## src/rtl/dps_bridge_pkg.sv

```systemverilog
// Shared types and constants for the CPU-to-DPS request bridge.
// Latency: n/a (declarations only).
// Backpressure: n/a.
// Contents: FSM state encoding, request FIFO entry layout, error data word,
// counter width and the address legality check applied at accept.
package dps_bridge_pkg;

  typedef enum logic [1:0] {
    IDLE    = 2'h0,
    RD_WAIT = 2'h1,
    DRAIN   = 2'h2
  } state_t;

  localparam int RW_W    = 1;
  localparam int ADDR_W  = 32;
  localparam int DATA_W  = 32;
  localparam int ENTRY_W = RW_W + ADDR_W + DATA_W;
  localparam int CNT_W   = 16;

  localparam logic [DATA_W-1:0] DPS_ERR_DATA = 32'hFFFF_FFFF;

  typedef struct packed {
    logic              rw;
    logic [ADDR_W-1:0] addr;
    logic [DATA_W-1:0] data;
  } entry_t;

  // Out of range or not word aligned.
  function automatic logic addr_illegal(input logic [ADDR_W-1:0] addr,
                                        input logic [ADDR_W-1:0] limit);
    return (addr >= limit) || (addr[1:0] != 2'b00);
  endfunction

endpackage

```

## src/rtl/dps_req_bridge_if.sv

```systemverilog
// Bundles the CPU-side and DPS-side signals of the request bridge.
// Latency: n/a (wiring only).
// Backpressure: oCPU_BUSY toward the CPU, iDPS_BUSY from the DPS.
// Modports: slave = the bridge itself, master = the CPU/DPS environment.
interface dps_req_bridge_if;
  import dps_bridge_pkg::*;

  logic              iCPU_REQ;
  logic              oCPU_BUSY;
  logic              iCPU_RW;
  logic [ADDR_W-1:0] iCPU_ADDR;
  logic [DATA_W-1:0] iCPU_DATA;
  logic              oCPU_VALID;
  logic [DATA_W-1:0] oCPU_DATA;
  logic              oCPU_ERR;
  logic              oDPS_REQ;
  logic              iDPS_BUSY;
  logic              oDPS_RW;
  logic [ADDR_W-1:0] oDPS_ADDR;
  logic [DATA_W-1:0] oDPS_DATA;
  logic              iDPS_VALID;
  logic [DATA_W-1:0] iDPS_DATA;

  modport slave (
    input  iCPU_REQ, iCPU_RW, iCPU_ADDR, iCPU_DATA, iDPS_BUSY, iDPS_VALID, iDPS_DATA,
    output oCPU_BUSY, oCPU_VALID, oCPU_DATA, oCPU_ERR, oDPS_REQ, oDPS_RW, oDPS_ADDR, oDPS_DATA
  );

  modport master (
    output iCPU_REQ, iCPU_RW, iCPU_ADDR, iCPU_DATA, iDPS_BUSY, iDPS_VALID, iDPS_DATA,
    input  oCPU_BUSY, oCPU_VALID, oCPU_DATA, oCPU_ERR, oDPS_REQ, oDPS_RW, oDPS_ADDR, oDPS_DATA
  );

endinterface

```

## src/rtl/dps_bridge_fifo.sv

```systemverilog
// Synchronous FIFO holding queued DPS requests, head visible combinationally.
// Latency: a push is visible at the head on the following cycle.
// Backpressure: full blocks push, empty blocks pop; push+pop in one cycle keeps count.
// Ports: iCLOCK/inRESET, push/push_dat, pop, full/empty, head_dat.
module dps_bridge_fifo #(
  parameter int DEPTH = 4,
  parameter int WIDTH = 65
) (
  input  logic             iCLOCK,
  input  logic             inRESET,
  input  logic             push,
  input  logic [WIDTH-1:0] push_dat,
  input  logic             pop,
  output logic             full,
  output logic             empty,
  output logic [WIDTH-1:0] head_dat
);

  localparam int AW = (DEPTH > 1) ? $clog2(DEPTH) : 1;

  logic [WIDTH-1:0] mem [DEPTH];
  logic [AW-1:0]    wr_ptr;
  logic [AW-1:0]    rd_ptr;
  logic [AW:0]      count;
  logic             push_ok;
  logic             pop_ok;

  assign full     = (count == (AW+1)'(DEPTH));
  assign empty    = (count == '0);
  assign head_dat = mem[rd_ptr];
  assign push_ok  = push && !full;
  assign pop_ok   = pop && !empty;

  // Storage is cleared too so the forwarded head reads as zero after reset.
  always_ff @(posedge iCLOCK or negedge inRESET) begin
    if (!inRESET) begin
      wr_ptr <= '0;
      rd_ptr <= '0;
      count  <= '0;
      for (int i = 0; i < DEPTH; i++) mem[i] <= '0;
    end else begin
      if (push_ok) begin
        mem[wr_ptr] <= push_dat;
        wr_ptr      <= wr_ptr + 1'b1;
      end
      if (pop_ok) rd_ptr <= rd_ptr + 1'b1;
      case ({push_ok, pop_ok})
        2'b10:   count <= count + 1'b1;
        2'b01:   count <= count - 1'b1;
        default: count <= count;
      endcase
    end
  end

endmodule

```

## src/rtl/dps_req_bridge.sv

```systemverilog
// CPU-to-DPS request bridge: range check, request FIFO, one outstanding read, read timeout.
// Latency: read data reaches the CPU DPS latency + 2 cycles after accept into an empty FIFO.
// Backpressure: oCPU_BUSY while the FIFO is full; issue stalls while iDPS_BUSY is high.
// Ports: iCLOCK, inRESET (async, active-low), bus (dps_req_bridge_if.slave, CPU and DPS sides).
module dps_req_bridge
  import dps_bridge_pkg::*;
#(
  parameter int          FIFO_DEPTH = 4,
  parameter int          RD_TIMEOUT = 255,
  parameter logic [31:0] ADDR_LIMIT = 32'h200
) (
  input  logic            iCLOCK,
  input  logic            inRESET,
  dps_req_bridge_if.slave bus
);

  localparam logic [CNT_W-1:0] TMO_LAST = CNT_W'(RD_TIMEOUT - 1);

  entry_t            push_ent;
  entry_t            head_ent;
  logic              full;
  logic              empty;
  logic              accept;
  logic              bad;
  logic              push;
  logic              pop;
  logic              rej;

  state_t            state;
  state_t            state_nxt;
  logic [CNT_W-1:0]  cnt;
  logic [CNT_W-1:0]  cnt_nxt;

  // Response produced by the FSM this cycle (DPS data or timeout error).
  logic              rsp_vld;
  logic              rsp_err;
  logic [DATA_W-1:0] rsp_dat;

  // One-deep parking slot for a response displaced by a reject return.
  logic              hold_vld;
  logic              hold_err;
  logic [DATA_W-1:0] hold_dat;

  assign accept = bus.iCPU_REQ && !full;
  assign bad    = addr_illegal(bus.iCPU_ADDR, ADDR_LIMIT);
  assign push   = accept && !bad;
  assign rej    = accept && bad;

  assign push_ent = '{rw: bus.iCPU_RW, addr: bus.iCPU_ADDR, data: bus.iCPU_DATA};

  dps_bridge_fifo #(
    .DEPTH (FIFO_DEPTH),
    .WIDTH (ENTRY_W)
  ) u_fifo (
    .iCLOCK   (iCLOCK),
    .inRESET  (inRESET),
    .push     (push),
    .push_dat (push_ent),
    .pop      (pop),
    .full     (full),
    .empty    (empty),
    .head_dat (head_ent)
  );

  assign bus.oCPU_BUSY = full;
  assign bus.oDPS_REQ  = pop;
  assign bus.oDPS_RW   = head_ent.rw;
  assign bus.oDPS_ADDR = head_ent.addr;
  assign bus.oDPS_DATA = head_ent.data;

  always_ff @(posedge iCLOCK or negedge inRESET) begin
    if (!inRESET) begin
      state <= IDLE;
      cnt   <= '0;
    end else begin
      state <= state_nxt;
      cnt   <= cnt_nxt;
    end
  end

  always_comb begin
    state_nxt = state;
    cnt_nxt   = cnt;
    pop       = 1'b0;
    rsp_vld   = 1'b0;
    rsp_err   = 1'b0;
    rsp_dat   = bus.iDPS_DATA;
    case (state)
      IDLE: begin
        // A parked response must drain before another read can be issued,
        // so the parking slot can never be asked to hold two responses.
        pop = !empty && !bus.iDPS_BUSY && !hold_vld;
        if (pop && !head_ent.rw) begin
          state_nxt = RD_WAIT;
          cnt_nxt   = '0;
        end
      end
      RD_WAIT: begin
        cnt_nxt = cnt + 1'b1;
        if (bus.iDPS_VALID) begin
          rsp_vld   = 1'b1;
          state_nxt = IDLE;
        end else if (cnt == TMO_LAST) begin
          rsp_vld   = 1'b1;
          rsp_err   = 1'b1;
          rsp_dat   = DPS_ERR_DATA;
          state_nxt = DRAIN;
          cnt_nxt   = '0;
        end
      end
      DRAIN: begin
        // Late response is swallowed; it only ends the drain early.
        cnt_nxt = cnt + 1'b1;
        if (bus.iDPS_VALID || (cnt == TMO_LAST)) state_nxt = IDLE;
      end
      default: state_nxt = IDLE;
    endcase
  end

  // Reject returns take the return slot; a colliding FSM response is
  // parked and sent on the next free cycle.
  always_ff @(posedge iCLOCK or negedge inRESET) begin
    if (!inRESET) begin
      bus.oCPU_VALID <= 1'b0;
      bus.oCPU_ERR   <= 1'b0;
      bus.oCPU_DATA  <= '0;
      hold_vld       <= 1'b0;
      hold_err       <= 1'b0;
      hold_dat       <= '0;
    end else begin
      bus.oCPU_VALID <= 1'b0;
      bus.oCPU_ERR   <= 1'b0;
      if (rej) begin
        bus.oCPU_VALID <= !bus.iCPU_RW;
        bus.oCPU_ERR   <= 1'b1;
        if (!bus.iCPU_RW) bus.oCPU_DATA <= DPS_ERR_DATA;
        if (rsp_vld) begin
          hold_vld <= 1'b1;
          hold_err <= rsp_err;
          hold_dat <= rsp_dat;
        end
      end else if (hold_vld) begin
        bus.oCPU_VALID <= 1'b1;
        bus.oCPU_ERR   <= hold_err;
        bus.oCPU_DATA  <= hold_dat;
        hold_vld       <= 1'b0;
      end else if (rsp_vld) begin
        bus.oCPU_VALID <= 1'b1;
        bus.oCPU_ERR   <= rsp_err;
        bus.oCPU_DATA  <= rsp_dat;
      end
    end
  end

endmodule

```

## src/flat_wrapper.sv

```systemverilog
// flat-port wrapper written by rule: the top's interface ports become plain ports
module dps_req_bridge_flat import dps_bridge_pkg::*;
#(
  parameter int          FIFO_DEPTH = 4,
  parameter int          RD_TIMEOUT = 255,
  parameter logic [31:0] ADDR_LIMIT = 32'h200
)
  (iCLOCK, inRESET, bus_iCPU_REQ, bus_iCPU_RW, bus_iCPU_ADDR, bus_iCPU_DATA, bus_iDPS_BUSY, bus_iDPS_VALID, bus_iDPS_DATA, bus_oCPU_BUSY, bus_oCPU_VALID, bus_oCPU_DATA, bus_oCPU_ERR, bus_oDPS_REQ, bus_oDPS_RW, bus_oDPS_ADDR, bus_oDPS_DATA);
  dps_req_bridge_if bus_i ();
  input  logic iCLOCK;
  input  logic inRESET;
  input wire logic [$bits(bus_i.iCPU_REQ)-1:0] bus_iCPU_REQ;
  input wire logic [$bits(bus_i.iCPU_RW)-1:0] bus_iCPU_RW;
  input wire logic [$bits(bus_i.iCPU_ADDR)-1:0] bus_iCPU_ADDR;
  input wire logic [$bits(bus_i.iCPU_DATA)-1:0] bus_iCPU_DATA;
  input wire logic [$bits(bus_i.iDPS_BUSY)-1:0] bus_iDPS_BUSY;
  input wire logic [$bits(bus_i.iDPS_VALID)-1:0] bus_iDPS_VALID;
  input wire logic [$bits(bus_i.iDPS_DATA)-1:0] bus_iDPS_DATA;
  output wire logic [$bits(bus_i.oCPU_BUSY)-1:0] bus_oCPU_BUSY;
  output wire logic [$bits(bus_i.oCPU_VALID)-1:0] bus_oCPU_VALID;
  output wire logic [$bits(bus_i.oCPU_DATA)-1:0] bus_oCPU_DATA;
  output wire logic [$bits(bus_i.oCPU_ERR)-1:0] bus_oCPU_ERR;
  output wire logic [$bits(bus_i.oDPS_REQ)-1:0] bus_oDPS_REQ;
  output wire logic [$bits(bus_i.oDPS_RW)-1:0] bus_oDPS_RW;
  output wire logic [$bits(bus_i.oDPS_ADDR)-1:0] bus_oDPS_ADDR;
  output wire logic [$bits(bus_i.oDPS_DATA)-1:0] bus_oDPS_DATA;
  assign bus_i.iCPU_REQ = bus_iCPU_REQ;
  assign bus_i.iCPU_RW = bus_iCPU_RW;
  assign bus_i.iCPU_ADDR = bus_iCPU_ADDR;
  assign bus_i.iCPU_DATA = bus_iCPU_DATA;
  assign bus_i.iDPS_BUSY = bus_iDPS_BUSY;
  assign bus_i.iDPS_VALID = bus_iDPS_VALID;
  assign bus_i.iDPS_DATA = bus_iDPS_DATA;
  assign bus_oCPU_BUSY = bus_i.oCPU_BUSY;
  assign bus_oCPU_VALID = bus_i.oCPU_VALID;
  assign bus_oCPU_DATA = bus_i.oCPU_DATA;
  assign bus_oCPU_ERR = bus_i.oCPU_ERR;
  assign bus_oDPS_REQ = bus_i.oDPS_REQ;
  assign bus_oDPS_RW = bus_i.oDPS_RW;
  assign bus_oDPS_ADDR = bus_i.oDPS_ADDR;
  assign bus_oDPS_DATA = bus_i.oDPS_DATA;
  dps_req_bridge #(.FIFO_DEPTH(FIFO_DEPTH), .RD_TIMEOUT(RD_TIMEOUT), .ADDR_LIMIT(ADDR_LIMIT)) u_core (.iCLOCK(iCLOCK), .inRESET(inRESET), .bus(bus_i));
endmodule
```

## config.mk

```make
export PLATFORM = ihp-sg13g2
export DESIGN_NAME = dps_req_bridge_flat
export DESIGN_NICKNAME = d
export VERILOG_FILES = /design/src/rtl/dps_bridge_pkg.sv /design/src/rtl/dps_req_bridge_if.sv /design/src/rtl/dps_bridge_fifo.sv /design/src/rtl/dps_req_bridge.sv /design/src/flat_wrapper.sv
export SDC_FILE = /design/constraint.sdc
export NUM_CORES = 1
export LEC_CHECK = 0
export BUFFER_PORTS_ARGS = -buffer_cell sg13g2_buf_2
export CAP_MARGIN = 20
export CORE_MARGIN = 22
export CORE_UTILIZATION = 62
export DETAILED_ROUTE_END_ITERATION = 16
export GPL_TIMING_DRIVEN = 0
export HOLD_SLACK_MARGIN = 0.05
export PLACE_DENSITY_LB_ADDON = 0.2
export SYNTH_ARGS = -nofsm -noshare
export SYNTH_HDL_FRONTEND = slang
export SYNTH_SLANG_ARGS = --single-unit
```

## constraint.sdc

```tcl
create_clock -name iCLOCK -period 2.4 [get_ports iCLOCK]
set_input_delay 0.12 -clock iCLOCK [delete_from_list [all_inputs] [get_ports iCLOCK]]
set_output_delay 0.12 -clock iCLOCK [all_outputs]
set_load 0.005 [all_outputs]
```

== Word level (Yosys, flattened, before mapping) ==
Index checks and enable logic that the tools add are counted.
Word-level totals
  register bits: 353
  input bits: 102
  output and inout port bits: 101
  logic and storage cells: 102
Cells by class
  add/sub/neg operators: 5
  magnitude comparators: 4
  equal/unequal tests: 11
  multiplexer cells: 37
  bitwise gates (word level): 2
  reduce and logical (&&, ||, !) cells: 28
Operators by type and width (number)
  $bwmux 260: 1
  $mux 32: 7
  $mux 65: 3
  $bmux 65 s2: 1
  $demux 65 s2: 1
  $mux 16: 3
  $pmux 16 s3: 1
  $ge 32x10->1 const B: 1
  $add 16x1->16 const B: 1
  $eq 16x8->1 const B: 1
  $mux 1: 14
  $logic_and 1x1->1: 9
  $mux 2: 4
  $logic_not 1->1: 7
  $ge 3x3->1 const B: 2
  $not 2->3: 2
  $pmux 2 s3: 1
  $pmux 3 s2: 1
  $reduce_and 2->1: 3
  $reduce_bool 3->1: 2
  $add 2x1->2 const B: 2
  $eq 2x1->1 const B: 2
  $eq 2x2->1 const B: 2
  $ne 2x1->1 const B: 2
  other kinds (11): 14

== Depth between registers and ports, before layout ==
Gate-level depths: netlist of the first run.
  depth after elaboration: 8
  gate-level depth with buffers: 10
  mapped depth without buffers: 5

== Modules after synthesis ==
A second synthesis of the first run with hierarchy kept.
Unflattened totals
  cells, all modules: 1149
  area total of the unflattened synthesis: 29032.8 µm²
By module, submodules not included
  dps_bridge_fifo: times used 1, cells an instance 682, area an instance 21533.3 µm², sequential area each 13080.0 µm²
  dps_req_bridge: times used 1, cells an instance 467, area an instance 7499.5 µm², sequential area each 4213.0 µm²

== Worst setup path before layout of the first run ==
Ideal clock, no wire load.
  path type: input to register
  from: input port bus_iCPU_ADDR[9]
  to: register u_core.u_fifo.mem[209] (netlist name)
  setup time: 0.122 ns
  data arrival time: 1.237 ns
  required time: 2.278 ns
  path slack: 1.041 ns
  stages: 9
  path buffers: 4
  path through: nor4_2 > nand4_1 > nor4_2 > buf_8 > and3_2 > buf_8 > buf_16 > buf_16 > mux2_1
On the way
  word-level cells in the longest chain between the ends: 5
RTL lines
  start: declaration: RTL line flat_wrapper.sv:14  | input wire logic [$bits(bus_i.iCPU_ADDR)-1:0] bus_iCPU_ADDR;
  $ge 32x10->1: RTL line dps_bridge_pkg.sv:31  | return (addr >= limit) || (addr[1:0] != 2'b00);
  $logic_or 1x1->1: RTL line dps_bridge_pkg.sv:31
  $logic_not 1->1: RTL line dps_req_bridge.sv:46  | assign push = accept && !bad;
  $logic_and 1x1->1: RTL line dps_req_bridge.sv:46
  $logic_and 1x1->1: RTL line dps_bridge_fifo.sv:31  | assign push_ok = push && !full;
  end signal: indexed assignment: RTL line dps_bridge_fifo.sv:43  | mem[wr_ptr] <= push_dat;
  end: declaration: RTL line dps_bridge_fifo.sv:21  | logic [WIDTH-1:0] mem [DEPTH];
Every way passes these cells.
A chain may end at the register's enable or synchronous reset.

== Final worst setup path of the first run ==
  from: register u_core.u_fifo.rd_ptr[0]
  to: output port bus_oDPS_ADDR[30]
On the way
  word-level cells in the longest chain between the ends: 4
RTL lines
  start: declaration: RTL line dps_bridge_fifo.sv:23  | logic [AW-1:0] rd_ptr;
  start signal: assignment: RTL line dps_bridge_fifo.sv:46  | if (pop_ok) rd_ptr <= rd_ptr + 1'b1;
  $not 2->3 (not written as such): RTL line dps_bridge_fifo.sv:30  | assign head_dat = mem[rd_ptr];
  $bmux 65 s2: RTL line dps_bridge_fifo.sv:30
  $mux 65 (not written as such) (2 in a row): RTL line dps_bridge_fifo.sv:30
  end: declaration: RTL line flat_wrapper.sv:25  | output wire logic [$bits(bus_i.oDPS_ADDR)-1:0] bus_oDPS_ADDR;
Every way passes these cells. The select of a mux whose other input is x is not followed.

==> results of run 1 <==
[critical path, delay by kind of cell (launching register included)]
kind	cells	cell delay, ps
buffers and inverters	6	1260
DFF	1	170
muxes	1	360
[repair_timing]
action | CTS | global route
hold buffers | 51 | 6
setup endpoints to repair | 21 | 32
endpoints found under the hold margin | 171 | 6
gates resized for setup | 1 | 7
[cell usage in the layout (no fill, tap or decap), types with 12 or more instances in the layout]
cell type / synthesis / layout
sg13g2_a21oi_1: 12 / 12
sg13g2_mux2_1: 196 / 196
sg13g2_buf_2: 17 / 226
sg13g2_nor2b_1: 27 / 27
sg13g2_nand2_1: 12 / 12
sg13g2_nand2b_1: 46 / 46
sg13g2_buf_4: 28 / 28
sg13g2_and2_1: 84 / 84
sg13g2_dlygate4sd3_1: 0 / 57
sg13g2_mux4_1: 65 / 65
sg13g2_buf_16: 15 / 64
sg13g2_inv_1: 40 / 41
sg13g2_nor2_1: 14 / 14
sg13g2_a22oi_1: 42 / 42
sg13g2_o21ai_1: 53 / 53
sg13g2_buf_8: 7 / 16
sg13g2_or2_1: 69 / 69
sg13g2_buf_1: 29 / 156
sg13g2_dfrbpq_1: 353 / 353
[flip-flops by register name, summed over array words and instances (netlist names)]
register and flops:
u_core.bus.oCPU_DATA 32, u_core.bus.oCPU_ERR 1, u_core.bus.oCPU_VALID 1, u_core.cnt 16, u_core.hold_dat 32, u_core.hold_err 1, u_core.hold_vld 1, u_core.state 2
u_core.u_fifo.count 3, u_core.u_fifo.mem 260, u_core.u_fifo.rd_ptr 2, u_core.u_fifo.wr_ptr 2
[logic make-up (layout without fill, tap and decap cells)]
group / Yosys count / in the layout
flops: 353 / 353
simple gates: 293 / 293
mux: 261 / 261
buf+inv: 136 / 588
compound gates: 117 / 117
xor+xnor: 7 / 7
[metrics by stage]
stage | setup TNS (ps) | cell area (um2) | util
global route | 0 | 35400 | 0.758
finish | 0 | 35400 | 0.758
CTS | 0 | 35300 | 0.756
detailed placement | -6060 | 32000 | 0.686
floorplan | 0 | 29200 | -
global placement | -710560 | 31000 | 0.665
[worst paths after layout]
| check | startpoint | to | depth (start not counted) |
|---|---|---|---|
| setup / recovery | u_core.u_fifo.rd_ptr[0] | bus_oDPS_ADDR[30] | 7 |
| hold / removal | bus_iDPS_DATA[25] | u_core.hold_dat[25] | 3 |
| setup reg to reg | u_core.u_fifo.count[0] | u_core.u_fifo.mem[99] | 12 |
| hold reg to reg | u_core.u_fifo.mem[56] | u_core.u_fifo.mem[56] | 1 |
| max in group asynchronous | inRESET | u_core.u_fifo.mem[21] | 5 |
| min in group asynchronous | inRESET | u_core.u_fifo.mem[193] | 2 |
[power breakdown]
group,internal (mW),switching (mW)
Clock,3.23,1.70
Combinational,2.00,1.27
Sequential,8.67,0.170
[routing by layer]
metal / GRT usage / vias up
Metal1: - / 5373
Metal2: 0.263 / 5156
Metal4: 0 / 0
Metal3: 0.172 / 109
Metal5: 0 / -
[cell type report]
cell class | instances | area (um2)
flip-flops and latches | 353 | 17300
multi-input cells | 678 | 10100
repair buffers | 393 | 3750
fillers | 1727 | 11300
clock buffers | 58 | 2430
plain buffers | 96 | 1620
inverters | 40 | 218
clock inverters | 1 | 5.44
==> metrics.md, run 1 <==
| Metric | Value |
|---|---|
| Outcome | completed |
| Cell Count, Final, Fillers Out | 1619 |
| VDD IR-drop max | 6150 uV |
| Dominant cells by area after synthesis | sg13g2_dfrbpq_1 (59%), sg13g2_mux2_1 (12%), sg13g2_mux4_1 (8.5%) |
| Die outline area | 68100 um2 |
| Half-perimeter wire length of the detailed placement result | around 42000 um |
| Worst hold margin | 73.2 ps |
| Final Hold Fails | 0 |
| Type of destination of the critical path | output pin |
| Xor-xnor portion of the synthesized cell area | 0.00348 |
| Yosys warns | 1 |
| Clock latency on the worst-skew pair | 320 ps |
| Dominant cell by count in the synthesized netlist | sg13g2_dfrbpq_1 |
| Initial DRT Pass Iterations | 4 |
| Overflow left after global routing | 0 |
| First-iteration detailed-routing DRC count | 452 |
| Total number of clock tree sinks | 353 |
| Post-layout minimum cycle time | 2230 ps |
| Skew final | 9.74 ps |
| Final Setup Violations | 0 |
| Buffer depth of the longest clock path | 3 |
| Starting density of the core | 0.626 |
| CTS Buf Count | 54 |
| Clock input transition at the sequential cells of the worst setup and hold paths | 30 ps |
| Chip Height | 261 um |
| Clock tree from TritonCTS | done |
| Global Route Usage Sum | 0.106 |
| Post-synthesis instance total | roughly 1200 |
| Antenna Diode Count | 0 |
| Top FF cell, synth | sg13g2_dfrbpq_1 |
| Simple-gate area share of the yosys netlist | 0.0941 |
| Critical path start-end classification | flip-flop to output pin |
| Pins over their fanout limit | 0 |
| Wire length on Metal3 | 25600 um |
| LEAKAGE | 1020 nW |
| Kind of start point of the critical path | flip-flop |
| Routed wire length per instance | 34.8 um |
| Number of buffers inserted by post-CTS setup repair | 0 |
| Combinational family with the most area after synthesis | multiplexers |
| Crit path max-delay cell type | sg13g2_mux4_1 |
| Routed length on Metal2 | 30000 um |
| Area growth from synthesis to layout | 21.2% |
| Area leader, netlist | sg13g2_dfrbpq_1 |
| Final #Nets | about 1700 |
| Die outline width | 261 um |
| Mux cell area share after synthesis | 0.207 |
| Antenna-violating nets left | 0 |
| Top layer reached by signal wires | Metal4 |
| Fin crit share | 0.928 |
| Antenna violations before repair | 0 |
| Total detailed-routing wirelength | 56400 um |
| FF+latch count, synth | approximately 350 |
| Worst rel slew slack | 0.818 |
| Inst Count DP | 1503 |
| Pre-CTS worst setup slack | -248 ps |
| Critical Path Max Stage Delay | 360 ps |
| Final Max Tran Viols | 0 |
| Num rows | 57 |
| Area fraction in compound gates after synthesis | 0.0402 |
| Count of maximum capacitance violations | 0 |
| Global-route wire length before repair | 85300 um |
| Highest Clock Rate | 449 MHz |
| Largest fanout on the critical path | 8 |
| Crit path setup slack, layout | approximately 170 ps |
| Share of the synthesized area in the top cell type | 0.593 |
| Worst Tran Pin Value | about 460 ps |
| Total power | approximately 17 mW |
| GP Congestion | 0.596 |
| Net count of the mapped netlist | 1269 |
| Fraction of final layout cells with drive strength greater than 1 | 0.211 |
| DRC violation count after routing | 0 |
| Setup repair after global routing missed its margin | no |
| Per-instance average area after synthesis | 25.0 um2 |
| CP Cell Sequence | buf_1 -> buf_2 -> buf_1 -> buf_2 -> buf_1 -> mux4_1 -> buf_2 |
| Routed via count divided by cell count | 6.57 |
| Power density normalized to cell area | between 400 and 500 nW/um2 |
| Most numerous cell types in the synthesized netlist | sg13g2_dfrbpq_1 (353), sg13g2_mux2_1 (196), sg13g2_and2_1 (84) |
| Port Buffers | roughly 200 |
| Total via count in the routed design | ~11000 |
| Cell variety after synth | 32 |
| Post-Synthesis Cell Area | 29200 um2 |
| Worst Hold Class | input pin to flip-flop |
| Flop-to-flop setup slack | ~180 ps |
| Routed Metal4 length | 785 um |
| Signal arrival time at the worst endpoint | 2110 ps |
| Num ports | roughly 200 |
| Placeable core area | 46600 um2 |
| Post-synthesis sequential area ratio | 0.593 |
| Required time of the critical path | roughly 2300 ps |
| Clk Tree Root Cell | sg13g2_buf_8 |
| Pin count of the biggest net entering global routing | 9 |
| Tap Count | 0 |
| CTS H-tree lvls | 3 |
| Via count of the first global-routing pass | 11600 |
(Power assumes the default switching activity.)
==> run 2, diff against run 1 <==
Settings changed: CORE_UTILIZATION 62 to 55, SYNTH_HIERARCHICAL set to 1.
Clock period 2.4 ns to 2.7 ns, I/O delays scaled along.
==> run 2 against run 1 <==
Sequential power shrank 20%. Highest routed layer is now Metal5. Synthesized area shrank 0.51%. Largest cell class unchanged. Critical path depth grew 6. Non-clock buffer count grew 25. Total power shrank 30%. Via count grew 2.4%. Die area grew 10%. Largest power group unchanged. Final cell count grew 1.3%. Synthesized cell count shrank 1.5%. Critical endpoint is now u_core/u_fifo/mem[125]. Hold slack gained 28 ps.
==> metrics.md, run 2 <==
| Metric | Value |
|---|---|
| Clock input transition at the sequential cells of the worst setup and hold paths | 30 ps (about the same) |
| Dominant cells by area after synthesis | sg13g2_dfrbpq_1 (60%), sg13g2_mux2_1 (17%), sg13g2_mux4_1 (8.5%) |
| Post-layout minimum cycle time | 2520 ps |
| CTS Buf Count | 54 (unchanged) |
| Core utilization of the finished layout | 0.689 (-0.0690) |
| Post-synthesis sequential area ratio | 0.596 (+0.00303) |
| Count of maximum capacitance violations | 0 (unchanged) |
| Initial DRT Pass Iterations | 4 (unchanged) |
| Outcome | completed |
| GP Congestion | 0.551 (-7.7%) |
| Skew final | 8.20 ps (-1.54 ps) |
| CTS H-tree lvls | 3 (unchanged) |
| Cell Count, Final, Fillers Out | 1640 (+1.3%) |
| Crit path max-delay cell type | sg13g2_dlygate4sd3_1 |
| Via count of the first global-routing pass | 12000 (+3.4%) |
| Starting density of the core | 0.558 (-0.0677) |
| Area leader, netlist | sg13g2_dfrbpq_1 |
| Cell-internal power | 10.2 mW (-27%) |
| First-iteration detailed-routing DRC count | 524 (+16%) |
| Required time of the critical path | 2900 ps (+620 ps) |
| Placeable core area | 52000 um2 (+12%) |
| FF+latch count, synth | 353 (unchanged) |
| Most flops, register | u_core/u_fifo/mem |
| Global Route Usage Sum | 0.100 (-0.00633) |
| Post-synthesis instance total | 1149 (-1.5%) |
| Chip Height | 274 um (+4.9%) |
| Switching share of total power | 0.148 (-0.0365) |
| Routed via count divided by cell count | 6.64 (+1.1%) |
| Buffer depth of the longest clock path | 3 (unchanged) |
| Cell occurring most often along the worst timing path | sg13g2_buf_8 |
| Pins over their fanout limit | 0 (unchanged) |
| Bufs and invs on worst path | 7 (+1) |
| Area growth from synthesis to layout | 23.6% |
| Top FF cell, synth | sg13g2_dfrbpq_1 |
| Cell variety after synth | 33 (+3.1%) |
| Final #Nets | 1739 (+1.2%) |
| Final Max Tran Viols | 0 (unchanged) |
| Final Hold Fails | 0 (unchanged) |
| Comb power frac | 0.039 (-0.153) |
| Clock latency on the worst-skew pair | 330 ps (about the same) |
| Critical Path Max Stage Delay | 380 ps (+20 ps) |
| Worst hold margin | 101 ps (+27.7 ps) |
| Clock power share | 0.368 (+0.079) |
| Port Buffers | 202 (+0.50%) |
| Fin crit share | 0.932 |
| Net switching power figure | 1.77 mW (-44%) |
| Total number of clock tree sinks | 353 (unchanged) |
| Largest fanout on the critical path | 8 (unchanged) |
| Number of buffers inserted by post-CTS setup repair | 0 (unchanged) |
| Num rows | 60 (+5.3%) |
| Most common cell after layout, fill and taps aside | sg13g2_dfrbpq_1 |
| VDD IR-drop max | 7700 uV (+25%) |
| Global-route wire length before repair | 88900 um (+4.2%) |
| Cell family contributing the most delay on the critical path | buffers and inverters |
| Kind of start point of the critical path | input pin |
| Net count of the mapped netlist | 1251 (-1.4%) |
| Critical path start-end classification | input pin to flip-flop |
| Power density normalized to cell area | 333 nW/um2 (-31%) |
| Per-instance average area after synthesis | 25.3 um2 (+1.0%) |
| Highest Clock Rate | about 400 MHz |
| Yosys warns | 5 (+4) |
| Half-perimeter wire length of the detailed placement result | 42900 um (+2.6%) |
| Share of the synthesized area in the top cell type | 0.596 (+0.00303) |
| Inst Count DP | 1484 (-1.3%) |
| Routed wire length per instance | 35.8 um (+2.6%) |
| CP Cell Sequence | dlygate4sd3_1 -> buf_2 -> nor4_1 -> nand4_1 -> nor4_2 -> buf_8 -> nand2_1 -> nor3_2 -> buf_8 -> buf_1 -> buf_8 -> buf_1 -> mux2_1 |
| Num ports | 203 (unchanged) |
| Worst rel slew slack | 0.803 (-0.0147) |
| Worst Tran Pin Value | 493 ps (+36.8 ps) |
| Pin count of the biggest net entering global routing | 9 (unchanged) |
| Clk Tree Root Cell | sg13g2_buf_8 |
| Dominant cell by count in the synthesized netlist | sg13g2_dfrbpq_1 |
| Register share of total power | 0.593 (+0.074) |
| DRC violation count after routing | 0 (unchanged) |
| Post-Synthesis Cell Area | 29000 um2 (-0.51%) |
| Top flop regs | u_core/u_fifo/mem x260, u_core/bus.oCPU_DATA x32, u_core/hold_dat x32 |
| Setup repair after global routing missed its margin | no |
| Most numerous cell types in the synthesized netlist | sg13g2_dfrbpq_1 (353), sg13g2_mux2_1 (265), sg13g2_o21ai_1 (120) |
| Layout filler cell count | 2119 (+23%) |
| Total via count in the routed design | 10900 (+2.4%) |
| Type of destination of the critical path | flip-flop |
| Antenna violations before repair | 0 (unchanged) |
| Number of flip-flops under the largest register name | 260 (unchanged) |
| Leading cell types in the layout, fill and taps excluded | sg13g2_dfrbpq_1 (353), sg13g2_mux2_1 (265), sg13g2_buf_2 (225) |
| Total detailed-routing wirelength | 58700 um (+4.0%) |
| Antenna-violating nets left | 0 (unchanged) |
| Signal arrival time at the worst endpoint | 2720 ps (+610 ps) |
| Clock tree from TritonCTS | done |
| Die outline width | 274 um (+4.9%) |
| LEAKAGE | 1330 nW (+30%) |
| Worst Hold Class | input pin to flip-flop |
| Die outline area | 74900 um2 (+10%) |
| Tap Count | 0 (unchanged) |
| Final Setup Violations | 0 (unchanged) |
| Antenna Diode Count | 0 (unchanged) |
| Fraction of final layout cells with drive strength greater than 1 | 0.195 (-0.0167) |
| Overflow left after global routing | 0 (unchanged) |
run 2: timing repair:
action,in CTS,in global routing
hold buffers,96,1
resized for setup,2,2
endpoints found under the hold margin,308,1
setup endpoints to repair,64,128
run 2: worst paths after layout:
path                                              from                endpoint  slack (ps)  cells past startpoint
min in group asynchronous                      inRESET   u_core/u_fifo/mem[98]         370                      3
worst max register to register  u_core/u_fifo/count[0]  u_core/u_fifo/mem[125]         250                     14
max in group asynchronous                      inRESET     u_core/bus.oCPU_ERR        1470                      6
worst max-delay path                 bus_iCPU_ADDR[31]  u_core/u_fifo/mem[125]         180                     13
worst min-delay path                    bus_iDPS_VALID         u_core/state[1]         100                      3
worst min register to register         u_core/state[1]         u_core/state[0]         300                      1
run 2: stage by stage:
| stage | power [mW] | setup WS, ps | cell area, um2 | TNS (ps) |
|---|---|---|---|---|
| after floorplan | 7.31 | 1100 | 29000 | 0 |
| after global placement | 7.56 | -2010 | 30900 | -632830 |
| after detailed placement | 7.52 | -145 | 31800 | -8360 |
| after CTS | 11.9 | 31.0 | 35800 | 0 |
| after global routing | 12.2 | 53.5 | 35900 | 0 |
| final | 11.9 | 184 | 35900 | 0 |
run 2: cell type report:
cell class | instances | area, um2 | area share
multi-input cells | 641 | 10300 | 0.286
plain buffers | 82 | 1090 | 0.0303
clock buffers | 58 | 2430 | 0.0679
flip-flops and latches | 353 | 17300 | 0.482
inverters | 73 | 397 | 0.0111
clock inverters | 1 | 5.44 | 0.000152
repair buffers | 432 | 4390 | 0.122
run 2: worst register-to-register path, stage delays in order (launching register included):
cell             delay (ps)
sg13g2_dfrbpq_1         180
sg13g2_buf_8             70
sg13g2_buf_1            150
sg13g2_nor2_2            70
sg13g2_and2_1            80
sg13g2_buf_2            120
sg13g2_nor4_2           210
sg13g2_buf_8            140
sg13g2_nand2_1           60
sg13g2_nor3_2           140
sg13g2_buf_8            120
sg13g2_buf_1            330
sg13g2_buf_8            180
sg13g2_buf_1            260
sg13g2_mux2_1           230
run 2: kinds of logic (layout without fill, tap and decap cells):
kind of cell	Yosys count	after routing	synth area share
flops	353	353	0.596
mux	330	330	0.251
compound gates	174	174	0.0572
buf+inv	155	646	0.0511
simple gates	133	133	0.0431
xor+xnor	4	4	0.00200
run 2: power groups by stage:
stage / Combinational [mW] / Sequential, mW / Clock [mW]
2_1_floorplan: 0.169 / 7.14 / 0
3_3_place_gp: 0.337 / 7.22 / 0
3_5_place_dp: 0.373 / 7.14 / 0
4_1_cts: 0.464 / 7.09 / 4.40
5_1_grt: 0.499 / 7.09 / 4.58
6_report: 0.469 / 7.09 / 4.39
run 2: layer usage:
| layer | wire, um | share of wire | up-vias | track usage |
|---|---|---|---|---|
| Metal2 | 30500 | 0.52 | 5254 | 0.240 |
| Metal1 | - | - | 5478 | - |
| Metal4 | 809 | 0.014 | 2 | 0 |
| Metal3 | 27300 | 0.47 | 161 | 0.167 |
| Metal5 | 10 | 0.00017 | - | 0 |
==> run 3, diff against run 2 <==
==> constraint.sdc (replaced) <==
create_clock -name iCLOCK -period 2.95 [get_ports iCLOCK]
set_input_delay 0.59 -clock iCLOCK [delete_from_list [all_inputs] [get_ports iCLOCK]]
set_output_delay 0.59 -clock iCLOCK [all_outputs]
set_load 0.005 [all_outputs]
==> run 3 against run 2 <==
Flip-flop and latch count unchanged. Clock-buffer cell count did not move. Non-clock buffer count shrank 97. Clock skew barely moved. First-iteration DRC count down 7.6%. Final cell count is 5.9% lower. Largest cell class unchanged. Hold slack improved by 190 ps. Critical path depth shrank 6. Register-to-register slack better by 230 ps. Via count shrank 4.4%.
==> metrics.md, run 3 (synthesized netlist as in run 2, its figures left out) <==
| Metric | Value |
|---|---|
| Outcome | completed |
| Total detailed-routing wirelength | 56600 um (-3.6%) |
| Reg2reg start | u_core/u_fifo/count[0] |
| Half-perimeter wire length of the detailed placement result | 42900 um (unchanged) |
| Starting density of the core | 0.558 (unchanged) |
| VDD IR-drop max | 6740 uV (-13%) |
| Critical path start-end classification | flip-flop to output pin |
| CTS H-tree lvls | 3 (unchanged) |
| Cell occurring most often along the worst timing path | sg13g2_buf_1 |
| Buffer depth of the longest clock path | 3 (unchanged) |
| Flop-to-flop setup slack | 480 ps (+230 ps) |
| Required time of the critical path | 2360 ps (-540 ps) |
| Worst rel slew slack | 0.801 (-0.00284) |
| Area growth from synthesis to layout | 18.1% |
| Final #Nets | 1642 (-5.6%) |
| DRC violation count after routing | 0 (unchanged) |
| Multi-input combinational cell area | 10300 um2 (unchanged) |
| Clk Tree Root Cell | sg13g2_buf_8 |
| Via count of the first global-routing pass | 11500 (-3.9%) |
| Pin count of the biggest net entering global routing | 9 (unchanged) |
| Total via count in the routed design | 10400 (-4.4%) |
| Most common cell after layout, fill and taps aside | sg13g2_dfrbpq_1 |
| Clock latency on the worst-skew pair | 330 ps (about the same) |
| Clock tree from TritonCTS | done |
| Sum of negative setup slack | 0 ps (unchanged) |
| Top flop regs | u_core/u_fifo/mem x260, u_core/bus.oCPU_DATA x32, u_core/hold_dat x32 |
| Layout filler cell count | 2265 (+6.9%) |
| Cell Count, Final, Fillers Out | 1543 (-5.9%) |
| Signal arrival time at the worst endpoint | 2150 ps (-570 ps) |
| Num rows | 60 (unchanged) |
| Switching share of total power | 0.147 (-0.00118) |
| Post-layout minimum cycle time | roughly 2700 ps |
| Routed Metal4 length | 627 um (-22%) |
| GP Congestion | 0.551 (unchanged) |
| Wire length on Metal3 | 26900 um (-1.7%) |
| Inst Count DP | 1484 (unchanged) |
| Most flops, register | u_core/u_fifo/mem |
| Launch point of the critical path | u_core/u_fifo/rd_ptr[0] |
| Antenna Diode Count | 0 (unchanged) |
| Critical Path Max Stage Delay | 410 ps (+30 ps) |
| Initial DRT Pass Iterations | 4 (unchanged) |
| Worst Tran Pin Value | 500 ps (+7.12 ps) |
| Chip Height | 274 um (unchanged) |
| Tap Count | 0 (unchanged) |
| LEAKAGE | 1380 nW (+4.2%) |
| Crit path max-delay cell type | sg13g2_buf_1 |
| CP Cell Sequence | buf_1 -> buf_4 -> buf_1 -> buf_2 -> buf_1 -> mux4_1 -> buf_2 |
| Overflow left after global routing | 0 (unchanged) |
| Core utilization of the finished layout | 0.659 (-0.0304) |
| Comb power frac | 0.032 (-0.007) |
| Number of flip-flops under the largest register name | 260 (unchanged) |
| Startpoint of the tightest hold check path | u_core/bus.oCPU_DATA[26] |
| Leading cell types in the layout, fill and taps excluded | sg13g2_dfrbpq_1 (353), sg13g2_mux2_1 (265), sg13g2_buf_2 (225) |
| Net switching power figure | 1.59 mW (-10%) |
| CTS Buf Count | 54 (unchanged) |
| Highest Clock Rate | 364 MHz |
| Kind of start point of the critical path | flip-flop |
| Total number of clock tree sinks | 353 (unchanged) |
| Bufs and invs on worst path | 6 (-1) |
| Placeable core area | 52000 um2 (unchanged) |
| Global-route wire length before repair | 85300 um (-4.2%) |
| Final Setup Violations | 0 (unchanged) |
| Antenna-violating nets left | 0 (unchanged) |
| Port Buffers | 202 (unchanged) |
| First-iteration detailed-routing DRC count | 484 (-7.6%) |
| Routed via count divided by cell count | 6.75 (+1.7%) |
| Cell-internal power | 9.25 mW (-9.1%) |
| Num ports | 203 (unchanged) |
| Total power | 10.8 mW (-9.3%) |
| Final Hold Fails | 0 (unchanged) |
| Cell family contributing the most delay on the critical path | buffers and inverters |
| Fin crit share | 0.930 |
| Setup repair after global routing missed its margin | no |
| Count of maximum capacitance violations | 0 (unchanged) |
| Clock power share | 0.370 (+0.002) |
| Die outline width | 274 um (unchanged) |
| Clock input transition at the sequential cells of the worst setup and hold paths | 30 ps (about the same) |
| Register share of total power | 0.598 (+0.005) |
| Die outline area | 74900 um2 (unchanged) |
| Skew final | 8.26 ps (+0.0591 ps) |
| Sequential standard cell area | 17300 um2 (unchanged) |
| Worst Hold Class | flip-flop to flip-flop |
| Final Max Tran Viols | 0 (unchanged) |
| Pins over their fanout limit | 0 (unchanged) |
| Global Route Usage Sum | 0.0963 (-0.00373) |
| Routed wire length per instance | 36.7 um (+2.5%) |
| Power density normalized to cell area | 316 nW/um2 (-5.1%) |
| Routed length on Metal2 | 29100 um (-4.8%) |
| Antenna violations before repair | 0 (unchanged) |
| Type of destination of the critical path | output pin |
| Fraction of final layout cells with drive strength greater than 1 | 0.207 (+0.0122) |
| Largest fanout on the critical path | 8 (unchanged) |
-- run 3: routing by layer --
| metal | vias to the layer above | global-route usage | share of wire |
|---|---|---|---|
| Metal1 | 5285 | - | - |
| Metal5 | - | 0 | 0.00021 |
| Metal2 | 5004 | 0.226 | 0.51 |
| Metal4 | 4 | 0 | 0.011 |
| Metal3 | 127 | 0.165 | 0.48 |
-- run 3: what timing repair did --
action	CTS	global route
pin swaps	0	0
setup buffers	0	0
gates resized for setup	2	2
endpoints found under the setup margin	4	50
hold buffers	0	0
-- run 3: stage by stage --
stage	hold WS (ps)	setup slack, ps	instance area, um2
after global placement	285	-2220	30900
after global routing	310	11.3	34300
after detailed placement	288	-350	31800
final	295	206	34300
after CTS	298	82.7	34300
after floorplan	263	914	29000
-- run 3: cell type report --
type	count	area share
inverter	73	0.0116
sequential	353	0.504
multi-input combinational	641	0.299
clock inverter	1	0.000159
timing repair buffer	335	0.0818
clock buffer	58	0.0710
buffer	82	0.0317
-- run 3: path summary, 6_finish.rpt --
| check | endpoint | cells past startpoint |
|---|---|---|
| hold reg to reg | u_core/bus.oCPU_DATA[26] | 2 |
| setup reg to reg | u_core/u_fifo/mem[125] | 14 |
| max in group asynchronous | u_core/bus.oCPU_ERR | 6 |
| min in group asynchronous | u_core/u_fifo/mem[98] | 3 |
| hold / removal | u_core/bus.oCPU_DATA[26] | 2 |
| setup / recovery | bus_oDPS_ADDR[0] | 7 |
-- run 3: power groups by stage --
stage,Combinational (mW),Clock [mW],Sequential [mW]
3_3_place_gp,0.309,0,6.61
4_1_cts,0.345,4.03,6.48
5_1_grt,0.371,4.19,6.49
6_report,0.345,4.01,6.49
2_1_floorplan,0.155,0,6.53
3_5_place_dp,0.342,0,6.54
-- run 3: worst register-to-register path, stage delays in order, from the launching register on --
cell and delay, ps:
sg13g2_dfrbpq_1 180, sg13g2_buf_8 70, sg13g2_buf_1 150, sg13g2_nor2_2 70, sg13g2_and2_1 80, sg13g2_buf_2 120, sg13g2_nor4_2 220, sg13g2_buf_8 140
sg13g2_nand2_1 60, sg13g2_nor3_2 130, sg13g2_buf_8 120, sg13g2_buf_1 330, sg13g2_buf_8 180, sg13g2_buf_1 260, sg13g2_mux2_1 230
